--- src/rtl/seq_det_event_counter.sv ---
// seq_det_event_counter
//
// Windowed event counter placed directly after an overlapping "111" sequence
// detector. While enabled it samples the detector bit on every clock, adds up
// events over a window of WINDOW samples, and at each window end offers the
// saturated count to a consumer through a valid/ready handshake. A window
// result that cannot be handed over because the previous report is still
// pending is dropped and flagged on the sticky ovf output.
//
// Build option:
//   SEQ_DET_EDGE_COUNT_EN  defined   -> count rising edges of det_in
//                                       (one event per run of 1s)
//                          undefined -> count every cycle with det_in = 1
//
// Parameters:
//   WINDOW  sampled cycles per window (>= 2)
//   CNT_W   width of the accumulator and of the reported count
//
// Ports:
//   clk        clock, rising edge
//   rst        asynchronous reset, active low
//   en         run enable (1 = counting, 0 = idle)
//   det_in     detector output bit
//   cnt_out    count of the last completed window, stable while cnt_valid = 1
//   cnt_valid  report available
//   cnt_ready  consumer accepts the report
//   sat        reported count saturated (qualified by cnt_valid)
//   ovf        sticky, a window result was dropped

module seq_det_event_counter #(
   parameter int WINDOW = 16,
   parameter int CNT_W  = 8
) (
   input  logic             clk,
   input  logic             rst,
   input  logic             en,
   input  logic             det_in,
   output logic [CNT_W-1:0] cnt_out,
   output logic             cnt_valid,
   input  logic             cnt_ready,
   output logic             sat,
   output logic             ovf
);

   localparam int WIN_W = (WINDOW > 2) ? $clog2(WINDOW) : 1;
   localparam logic [WIN_W-1:0] WIN_LAST = WIN_W'(WINDOW - 1);
   localparam logic [CNT_W-1:0] ACC_MAX  = '1;

   localparam logic [0:0] ST_IDLE = 1'b0;
   localparam logic [0:0] ST_RUN  = 1'b1;

   logic [0:0]       state_q, state_d;
   logic [WIN_W-1:0] win_cnt_q, win_cnt_d;
   logic [CNT_W-1:0] acc_q, acc_d;
   logic             acc_sat_q, acc_sat_d;
   logic [CNT_W-1:0] cnt_out_q, cnt_out_d;
   logic             cnt_valid_q, cnt_valid_d;
   logic             sat_q, sat_d;
   logic             ovf_q, ovf_d;

   logic             event_term;
   logic [CNT_W-1:0] acc_sum;
   logic             sum_sat;
   logic             win_end;
   logic             handoff;

`ifdef SEQ_DET_EDGE_COUNT_EN
   logic prev_q, prev_d;

   // Edge mode: an event is a 0->1 transition of the detector output, so a
   // sustained run of detections counts once. prev is cleared on entry to
   // RUN, which makes a 1 on the very first sample count as an event.
   always_comb begin
      event_term = det_in & ~prev_q;
      prev_d     = prev_q;
      if (state_q == ST_IDLE) begin
         prev_d = 1'b0;
      end else if (en) begin
         prev_d = det_in;
      end else begin
         prev_d = 1'b0;
      end
   end

   always_ff @(posedge clk or negedge rst) begin
      if (!rst) begin
         prev_q <= 1'b0;
      end else begin
         prev_q <= prev_d;
      end
   end
`else
   // Level mode: every sampled cycle with det_in high is an event, so
   // overlapping detections count once per cycle.
   always_comb begin
      event_term = det_in;
   end
`endif

   // Saturating accumulate. acc_sat remembers that some addition in the
   // current window was clamped, so the reported sat bit reflects the whole
   // window rather than only its last sample.
   always_comb begin
      if (acc_q == ACC_MAX) begin
         acc_sum = acc_q;
         sum_sat = acc_sat_q | event_term;
      end else begin
         acc_sum = acc_q + {{(CNT_W-1){1'b0}}, event_term};
         sum_sat = acc_sat_q;
      end
      win_end = (state_q == ST_RUN) && en && (win_cnt_q == WIN_LAST);
      handoff = cnt_valid_q & cnt_ready;
   end

   // Run/idle control and window bookkeeping. The entry edge into RUN does
   // not sample det_in; every following enabled edge is one sample. At the
   // window end the accumulator restarts at zero on the same edge so the next
   // window follows without a gap. Dropping en discards the partial window.
   always_comb begin
      state_d   = state_q;
      win_cnt_d = win_cnt_q;
      acc_d     = acc_q;
      acc_sat_d = acc_sat_q;
      case (state_q)
         ST_IDLE: begin
            if (en) begin
               state_d   = ST_RUN;
               win_cnt_d = '0;
               acc_d     = '0;
               acc_sat_d = 1'b0;
            end
         end
         ST_RUN: begin
            if (!en) begin
               state_d   = ST_IDLE;
               win_cnt_d = '0;
               acc_d     = '0;
               acc_sat_d = 1'b0;
            end else if (win_end) begin
               win_cnt_d = '0;
               acc_d     = '0;
               acc_sat_d = 1'b0;
            end else begin
               win_cnt_d = win_cnt_q + WIN_W'(1);
               acc_d     = acc_sum;
               acc_sat_d = sum_sat;
            end
         end
         default: begin
            state_d   = ST_IDLE;
            win_cnt_d = '0;
            acc_d     = '0;
            acc_sat_d = 1'b0;
         end
      endcase
   end

   // Output slot. A transfer empties the slot; a window end fills it when it
   // is empty or being emptied on this same edge, otherwise the new result
   // is lost and ovf latches. cnt_out is left untouched by a transfer.
   always_comb begin
      cnt_out_d   = cnt_out_q;
      cnt_valid_d = cnt_valid_q;
      sat_d       = sat_q;
      ovf_d       = ovf_q;
      if (handoff) begin
         cnt_valid_d = 1'b0;
         sat_d       = 1'b0;
      end
      if (win_end) begin
         if (!cnt_valid_q || handoff) begin
            cnt_out_d   = acc_sum;
            sat_d       = sum_sat;
            cnt_valid_d = 1'b1;
         end else begin
            ovf_d = 1'b1;
         end
      end
   end

   // All state, asynchronously cleared by the active-low reset.
   always_ff @(posedge clk or negedge rst) begin
      if (!rst) begin
         state_q     <= ST_IDLE;
         win_cnt_q   <= '0;
         acc_q       <= '0;
         acc_sat_q   <= 1'b0;
         cnt_out_q   <= '0;
         cnt_valid_q <= 1'b0;
         sat_q       <= 1'b0;
         ovf_q       <= 1'b0;
      end else begin
         state_q     <= state_d;
         win_cnt_q   <= win_cnt_d;
         acc_q       <= acc_d;
         acc_sat_q   <= acc_sat_d;
         cnt_out_q   <= cnt_out_d;
         cnt_valid_q <= cnt_valid_d;
         sat_q       <= sat_d;
         ovf_q       <= ovf_d;
      end
   end

   assign cnt_out   = cnt_out_q;
   assign cnt_valid = cnt_valid_q;
   assign sat       = sat_q;
   assign ovf       = ovf_q;

endmodule

--- config.mk ---
export PLATFORM = ihp-sg13g2
export DESIGN_NAME = seq_det_event_counter
export DESIGN_NICKNAME = d
export VERILOG_FILES = /design/src/rtl/seq_det_event_counter.sv
export SDC_FILE = /design/constraint.sdc
export NUM_CORES = 1
export LEC_CHECK = 0
export BUFFER_PORTS_ARGS = -buffer_cell sg13g2_buf_4
export CAP_MARGIN = 15
export CELL_PAD_IN_SITES_DETAIL_PLACEMENT = 1
export CELL_PAD_IN_SITES_GLOBAL_PLACEMENT = 2
export CORE_MARGIN = 24
export CORE_UTILIZATION = 38
export DETAILED_ROUTE_END_ITERATION = 8
export PLACE_DENSITY_LB_ADDON = 0.1
export SYNTH_ARGS = -nofsm -noshare
export SYNTH_HDL_FRONTEND = slang
export SYNTH_SLANG_ARGS = --single-unit
--- constraint.sdc ---
create_clock -name clk -period 1.1 [get_ports clk]
set_input_delay 0 -clock clk [delete_from_list [all_inputs] [get_ports clk]]
set_output_delay 0 -clock clk [all_outputs]
set_load 0.02 [all_outputs]
* Yosys cells after proc, flatten, opt, wreduce, memory -nomap -nowiden
Index checks and enable logic that the tools add are counted.
** Operators by class
- Bitwise logic cells :: 4
- Shift operators :: 0
- Add/subtract/negate cells :: 2
- Equal/unequal tests :: 3
- $mul :: 0
- $lt $le $gt $ge :: 0
- Mux-type cells :: 21
- Divide/modulo/power cells :: 0
- Reduce and logical (&&, ||, !) cells :: 6
** Operators by type and width (count)
- two-way mux 8 bit :: 4
- one-hot mux 8 bit (2 select lines) :: 1
- two-way mux 4 bit :: 3
- two-way mux 1 bit :: 11
- adder 8 x 1 -> 8 bit :: 1
- == test 8 bit (second input constant) :: 1
- one-hot mux 4 bit (2 select lines) :: 1
- adder 4 x 1 -> 4 bit (second input constant) :: 1
- == test 4 bit (second input constant) :: 1
- AND reduction 2 bit :: 2
- logical AND 1 bit :: 2
- != test 2 bit (second input constant) :: 1
- inverter 1 bit :: 2
- one-hot mux 1 bit (2 select lines) :: 1
- AND 1 bit :: 1
- zero test 1 bit :: 1
- logical OR 1 bit :: 1
- OR 1 bit :: 1
** Word-level totals
- Output and inout port bits :: 11
- ROM bits :: 0
- Bits of input ports :: 5
- Memories kept :: 0
- Flip-flop bits (word level) :: 25
- Word-level logic and storage cells :: 44
- Memory bits (writable) :: 0
- Bits in latches :: 0

* Logic depth before layout (Yosys ltp)
Gate-level depths: netlist of run 1.
- Depth after elaboration :: 5
- Mapped depth :: 6
- Gate-level depth less buffers :: 4

* Worst setup path before layout of run 1
Ideal clock, no wire load.
- Kind :: register to register
- Start :: reg win_cnt_q[2]
- End :: reg cnt_out_q[6], in the netlist cnt_out[6]
- Setup slack :: 148 ps
- Arrival :: 824 ps
- Data required time :: 972 ps
- Period minus slack after synthesis :: 952 ps
- Stages on the path, launching flop included :: 6
- Cells stage by stage :: dfrbpq_1 -> nand4_1 -> or3_1 -> buf_4 -> nor3_1 -> a22oi_1
** Between the ends
- Word-level cells in the longest chain between the ends :: 3
** Ends and longest elaborated chain
- start: declaration :: line 53 : logic [WIN_W-1:0] win_cnt_q, win_cnt_d;
- start signal: assignment :: line 194 : win_cnt_q <= win_cnt_d;
- == test 4 bit :: line 111 : win_end = (state_q == ST_RUN) && en && (win_cnt_q == WIN_LAST);
- logical AND 1 bit :: line 111
- AND reduction 2 bit (no line)
- end signal: assignment :: line 197 : cnt_out_q <= cnt_out_d;
- end: declaration :: line 56 : logic [CNT_W-1:0] cnt_out_q, cnt_out_d;
No other way between the ends.
A chain may end at the register's enable or synchronous reset.

* Final worst setup path of run 1
- Start :: reg acc_q[2]
- End :: reg acc_q[6]
** Between the ends
- Word-level cells in the longest chain between the ends :: 5
** Ends and longest elaborated chain
- start: declaration :: line 54 : logic [CNT_W-1:0] acc_q, acc_d;
- start signal: assignment :: line 186 : acc_q <= '0;
- start signal: assignment :: line 195 : acc_q <= acc_d;
- adder 8 x 1 -> 8 bit / == test 8 bit (equally long branches) :: line 108, 104
- two-way mux 8 bit (*) :: line 104 : if (acc_q == ACC_MAX) begin
- two-way mux 8 bit (*) :: line 139 : end else if (win_end) begin
- two-way mux 8 bit (*) :: line 134 : if (!en) begin
- one-hot mux 8 bit (2 select lines) (*) :: line 124 : case (state_q)
Mark *: on every way between the ends. The rest lies on a longest branch, timed or not.

==> impl_metrics.ini, run 1 <==
[run_status]
outcome = finished clean

[pwr]
vdd_drop_max_mv = 3.46
leakagePower_nw = 194
p_per_area_mw_per_mm2 = 608

[clock_tree]
clock_latency_ns = 0.20
cts_buffers = 5
cts_tree = built
htreeDepth = 2
clock_tree.buffer_depth = 2
path_clk_slew_ns = 0.05
clkSinkCount = 25
root_buffer = buf_4

[routing]
post_drt_via_cell_ratio = 5.91
drcViolationCount = 0
vias = 1087
wl_per_cell_um = 23.4
firstDrtPassIters = 4
antenna_left = 0
routed_wl_um = 4300
drt-initial-drc-count = 82

[logic_synthesis]
synth_warnings = 1
synth_largest_area_cell = dfrbpq_1
syn_avg_cell_area_um2 = 16.5
yosysTopAreaCellShare_pct = 52.0
synth_area_mm2 = 0.00235
syn-instance-count = 143
yosysUniqueCellTypes = 24
synth.yosys.seq_area_share_pct = 52.0
syn-num-nets = 148
synth_seq_cells = 25
synth_area_leaders = dfrbpq_1, o21ai_1, buf_8

[setup_path]
critical_path_class = reg -> reg
cp-startpoint = acc_q[2]
slowest_delay_ns = 0.24
slowest_stage = dfrbpq_1
endpoint_kind = register
cp.required_ns = 1.16
r2r_cells = 5
r2r_slack_ns = 0.10
cp_top_family = simple AND/OR/NAND/NOR gates
crit_fanout = 6
r2r_end = acc_q[6]
worstReg2RegStart = acc_q[2]
critPathBufInv = 1
cp-start-kind = register
cp_cell_sequence = nand4_1 > buf_1 > nor3_1 > o21ai_1 > o21ai_1
cpMostUsedCell = o21ai_1
arrival_ns = 1.06

[grt]
grt_pass1_vias = 1195
grt_max_degree = 9
grt_pass1_wl_um = 7240
grt_usage_pct = 4.03
grt_antenna_before_repair = 0
grt-ovfl-total = 0

[layout]
fin_nets = 188
mostFrequentLayoutCells = dfrbpq_1, o21ai_1, buf_4
fillerInstances = 422
diodes = 0
area_delta_synth_final_pct = 16.5
layout.cells.non_filler = 184
final_common_cell = dfrbpq_1
drive_above_1_share_pct = 15.8

[job]
maxCapViolCount = 0

[timing]
slew_viol_final = 0
tightestPinTransition_ns = 0.250
setup_tns_ns = 0
period_share_pct = 90.8
finalHoldViolCount = 0
max_freq_mhz = 1000
skew_ns = 0.00636
rsz0062_at_grt = no
fin_crit_ns = 0.999
drv_fanout = 0
maxSlewHeadroom_pct = 90.0
setup_viol = 0

[place]
globalplace.congestion = 0.477
dp_hpwl_um = 3360
io_buffers = 15
dp_cells = 172

[floorplan]
start_util_pct = 39.8
core_mm2 = 0.00591
tap_cells = 0
top_level_ports = 16
die_h_um = 127
dieArea_mm2 = 0.0161
die_width_um = 127
rows = 20

[hold_path]
hold_start = cnt_ready
hold_end = cnt_valid
holdPathStages = 3
holdCritPathClass = in -> reg
layer usage:
layer   global-route usage (%)  part of all wire [%]  vias up  wire, µm
Metal1                       -                     -      595         -
Metal2                    9.87                    54      486      2320
Metal3                    6.63                    45        6      1950
Metal4                       0                  0.84        0        36
Metal5                       0                     0        -         0
synth_stat cells (all sizes together):
cell type  count
or3            1
nor2           9
buf            7
a22oi          7
or2            2
nand2b         1
nand3          9
o21ai         22
nand2         14
inv           14
and4           1
xor2           2
nand4          4
nor3           7
a21o           1
nor2b          2
xnor2          3
a21oi         11
dfrbpq        25
nand3b         1
power breakdown:
part / internal, mW / switching [mW] / total, mW
registers: 1.20 / 0.00612 / 1.21
logic: 0.0301 / 0.0465 / 0.0767
clock network: 0.176 / 0.204 / 0.381
total: 1.41 / 0.257 / 1.67
registers in the layout, summed over array words and instances, names as in the netlist:
name and cells:
ovf 1, state_q 1, acc_sat_q 1, cnt_valid 1, sat 1, cnt_out 8
acc_q 8, win_cnt_q 4
worst min-delay path: stages:
cell and delay [ns]:
buf_4 0.07, nand2b_1 0.08, o21ai_1 0.05
area by class of cell:
class                   instances  area [µm²]  share of cell area [%]
clock buffers                   5        72.6                    2.65
clock inverters                 3        16.3                   0.596
inverters                      14        76.2                    2.78
multi-input cells              97         918                    33.5
flip-flops and latches         25        1220                    44.7
repair buffers                 40         434                    15.8
cell families after synthesis:
logic type,synth area share [%]
and+or+nand+nor,19.2
AOI/OAI and AO/OA,16.5
DFF,52.0
buffers and inverters,9.18
xor gates and xnor gates,3.08
timing repair:
| item | 4_1_cts | 5_1_grt |
|---|---|---|
| cloned | 0 | 0 |
| setup endpoints to repair | 1 | 11 |
| setup buffers | 0 | 1 |
| hold buffers | 2 | 1 |
| pin swaps | 0 | 2 |
| resized for setup | 1 | 2 |
| hold endpoints to repair | 3 | 1 |
stage by stage:
| step | cell area (µm²) | hold WS, ns | setup WS (ns) | utilization (%) | total power, mW |
|---|---|---|---|---|---|
| detailed placement | 2590 | 0.106 | 0.00474 | 43.8 | 1.30 |
| global placement | 2590 | 0.104 | 0.0693 | 43.8 | 1.29 |
| floorplan | 2350 | 0.0322 | 0.148 | - | 1.27 |
| global route | 2740 | 0.0374 | 0.0150 | 46.3 | 1.73 |
| finish | 2740 | 0.0345 | 0.101 | 46.3 | 1.67 |
| CTS | 2710 | 0.00810 | 0.0392 | 45.9 | 1.69 |
worst max-delay path by stage:
| stage | to | slack, ns | cells after the start |
|---|---|---|---|
| 2_1_floorplan | cnt_out[6] | 0.15 | 5 |
| 3_3_place_gp | acc_q[0] | 0.07 | 5 |
| 3_5_place_dp | acc_q[0] | 0.005 | 5 |
| 4_1_cts | cnt_out[5] | 0.04 | 4 |
| 5_1_grt | cnt_out[6] | 0.01 | 4 |
| 6_report | acc_q[6] | 0.10 | 5 |
(Power assumes the default switching activity.)
==> inputs of run 2 (changes only) <==
--- a/config.mk
+++ b/config.mk
@@ -10,9 +10,10 @@
 export CELL_PAD_IN_SITES_DETAIL_PLACEMENT = 1
 export CELL_PAD_IN_SITES_GLOBAL_PLACEMENT = 2
 export CORE_MARGIN = 24
-export CORE_UTILIZATION = 38
+export CORE_UTILIZATION = 41
 export DETAILED_ROUTE_END_ITERATION = 8
-export PLACE_DENSITY_LB_ADDON = 0.1
+export GPL_ROUTABILITY_DRIVEN = 0
+export PLACE_DENSITY = 0.9
 export SYNTH_ARGS = -nofsm -noshare
 export SYNTH_HDL_FRONTEND = slang
 export SYNTH_SLANG_ARGS = --single-unit
==> constraint.sdc (replaced) <==
create_clock -name clk -period 1.3 [get_ports clk]
set_input_delay 0 -clock clk [delete_from_list [all_inputs] [get_ports clk]]
set_output_delay 0 -clock clk [all_outputs]
set_load 0.02 [all_outputs]
==> run 2 against run 1 <==
Effect of this change: final cell count fell by 4.9%; register-to-register slack improved by 0.02 ns; clock power fell by 17%; die area fell by 4.6%; first-iteration DRC count fell by 13%; critical path depth rose by 2; sequential power fell by 15%; worst setup slack improved by 0.024 ns; maximum frequency fell by 15%; sequential share of layout area rose by 1.1 points; largest power group unchanged; global-route usage rose by 0.24 points.
==> impl_metrics.ini, run 2 (synthesis gave the netlist of run 1 again) <==
[grt]
grt_antenna_before_repair = 0
grt_pass1_wl_um = 7270
grt-ovfl-total = 0
grt_max_degree = 9
grt_pass1_vias = 1179
grt_usage_pct = 4.28

[routing]
wl_metal2_um = 2380
wl_per_cell_um = 25.7
drcViolationCount = 0
wl_metal3_um = 1910
post_drt_via_cell_ratio = 6.51
drt-initial-drc-count = 71
vias = 1139
firstDrtPassIters = 4
routed_wl_um = 4490
route.metal4.wl_um = 203
antenna_left = 0

[layout]
fin_nets = 179
final_common_cell = dfrbpq_1
final_cell_area_mm2 = 0.00267
area_delta_synth_final_pct = 13.6
mostFrequentLayoutCells = dfrbpq_1, o21ai_1, buf_4
fillerInstances = 377
diodes = 0
layout.cells.non_filler = 175
drive_above_1_share_pct = 16.0

[pwr]
vdd_drop_max_mv = 4.82
leakagePower_nw = 167
p_sw_share_pct = 15.2
p_int_mw = 1.19
p_per_area_mw_per_mm2 = 525
pwr-share-seq_pct = 73.3
p_clk_share_pct = 22.6
pwr-share-comb_pct = 4.2
net-switching-power_uw = 213

[setup_path]
r2r_cells = 7
cp_cell_sequence = nand4_1 > buf_2 > buf_1 > nor2b_2 > buf_2 > a21oi_1 > o21ai_1
cp.required_ns = 1.36
slowest_delay_ns = 0.24
worstReg2RegStart = win_cnt_q[0]
endpoint_kind = register
cpMostUsedCell = buf_2
cp-start-kind = register
arrival_ns = 1.24
r2r_end = acc_q[4]
r2r_slack_ns = 0.13
crit_fanout = 8
slowest_stage = dfrbpq_1
critical_path_class = reg -> reg

[clock_tree]
cts_tree = built
path_clk_slew_ns = 0.05
htreeDepth = 2
root_buffer = buf_4
clock_tree.buffer_depth = 2
clock_latency_ns = 0.20
cts_buffers = 5
clkSinkCount = 25

[place]
dp_cells = 161
post-place-ws_ns = 0.105
post_dp_cell_area_mm2 = 0.00251
dp_hpwl_um = 3400
io_buffers = 15

[job]
maxCapViolCount = 0

[run_status]
outcome = finished clean

[timing]
fin_hold_ws_ns = 0.0388
period_share_pct = 90.3
skew_ns = 0.00268
max_freq_mhz = 851
drv_fanout = 0
fin_ws_ns = 0.126
fin_crit_ns = 1.17
setup_tns_ns = 0
rsz0062_at_grt = no
slew_viol_final = 0
maxSlewHeadroom_pct = 88.3
tightestPinTransition_ns = 0.292
finalHoldViolCount = 0
setup_viol = 0

[floorplan]
dieArea_mm2 = 0.0153
die_h_um = 124
rows = 19
die_width_um = 124
top_level_ports = 16
start_util_pct = 43.5
core_mm2 = 0.00541
tap_cells = 0

[hold_path]
holdCritPathClass = in -> reg
hold_end = cnt_valid
holdPathStages = 3
hold_start = cnt_ready
run 2: cell count changes in the layout (fill, tap and decap cells not counted), sizes merged:
| cell | delta |
|---|---|
| buf | -9 |
run 2: routing by layer:
metal / vias up / global-route usage, % / share of wire (%)
Metal5: - / 0 / 0
Metal4: 0 / 0.0299 / 4.5
Metal3: 32 / 6.40 / 43
Metal2: 531 / 11.3 / 53
Metal1: 576 / - / -
run 2: timing repair:
action | CTS | global route
setup buffers | 0 | 3
hold buffers | 2 | 1
resized for setup | 0 | 2
endpoints found under the setup margin | 0 | 7
hold endpoints to repair | 3 | 1
run 2: layout make-up:
| type | count | area (µm²) | area share (%) |
|---|---|---|---|
| Multi-Input combinational cell | 97 | 916 | 34.3 |
| Inverter | 14 | 76.2 | 2.85 |
| Clock inverter | 3 | 16.3 | 0.611 |
| Clock buffer | 5 | 72.6 | 2.71 |
| Timing Repair Buffer | 31 | 368 | 13.8 |
| Sequential cell | 25 | 1220 | 45.8 |
run 2: power by group through the flow:
| stage | combinational [mW] | sequential [mW] | clock [mW] |
|---|---|---|---|
| floorplan | 0.0315 | 1.04 | 0 |
| global placement | 0.0494 | 1.04 | 0 |
| detailed placement | 0.0521 | 1.04 | 0 |
| CTS | 0.0560 | 1.03 | 0.329 |
| global route | 0.0652 | 1.03 | 0.358 |
| finish | 0.0583 | 1.03 | 0.317 |
run 2: worst max path at each step:
| stage | startpoint | endpoint | depth (start not counted) |
|---|---|---|---|
| floorplan | win_cnt_q[2] | cnt_out[6] | 5 |
| global placement | win_cnt_q[2] | cnt_out[5] | 4 |
| detailed placement | win_cnt_q[2] | cnt_out[7] | 4 |
| CTS | win_cnt_q[0] | acc_q[4] | 5 |
| global route | win_cnt_q[0] | cnt_out[7] | 5 |
| finish | win_cnt_q[0] | acc_q[4] | 7 |
run 2: critical path, delay by kind of cell, from the launching register on:
family / cells / cell delay, ns
compound gates: 2 / 0.19
flops: 1 / 0.24
buf+inv: 3 / 0.35
simple gates: 2 / 0.25
run 2: through the flow:
step,power (mW),util [%]
2_1_floorplan,1.07,-
3_3_place_gp,1.09,46.3
3_5_place_dp,1.09,46.3
4_1_cts,1.41,48.6
5_1_grt,1.45,49.4
6_report,1.40,49.4
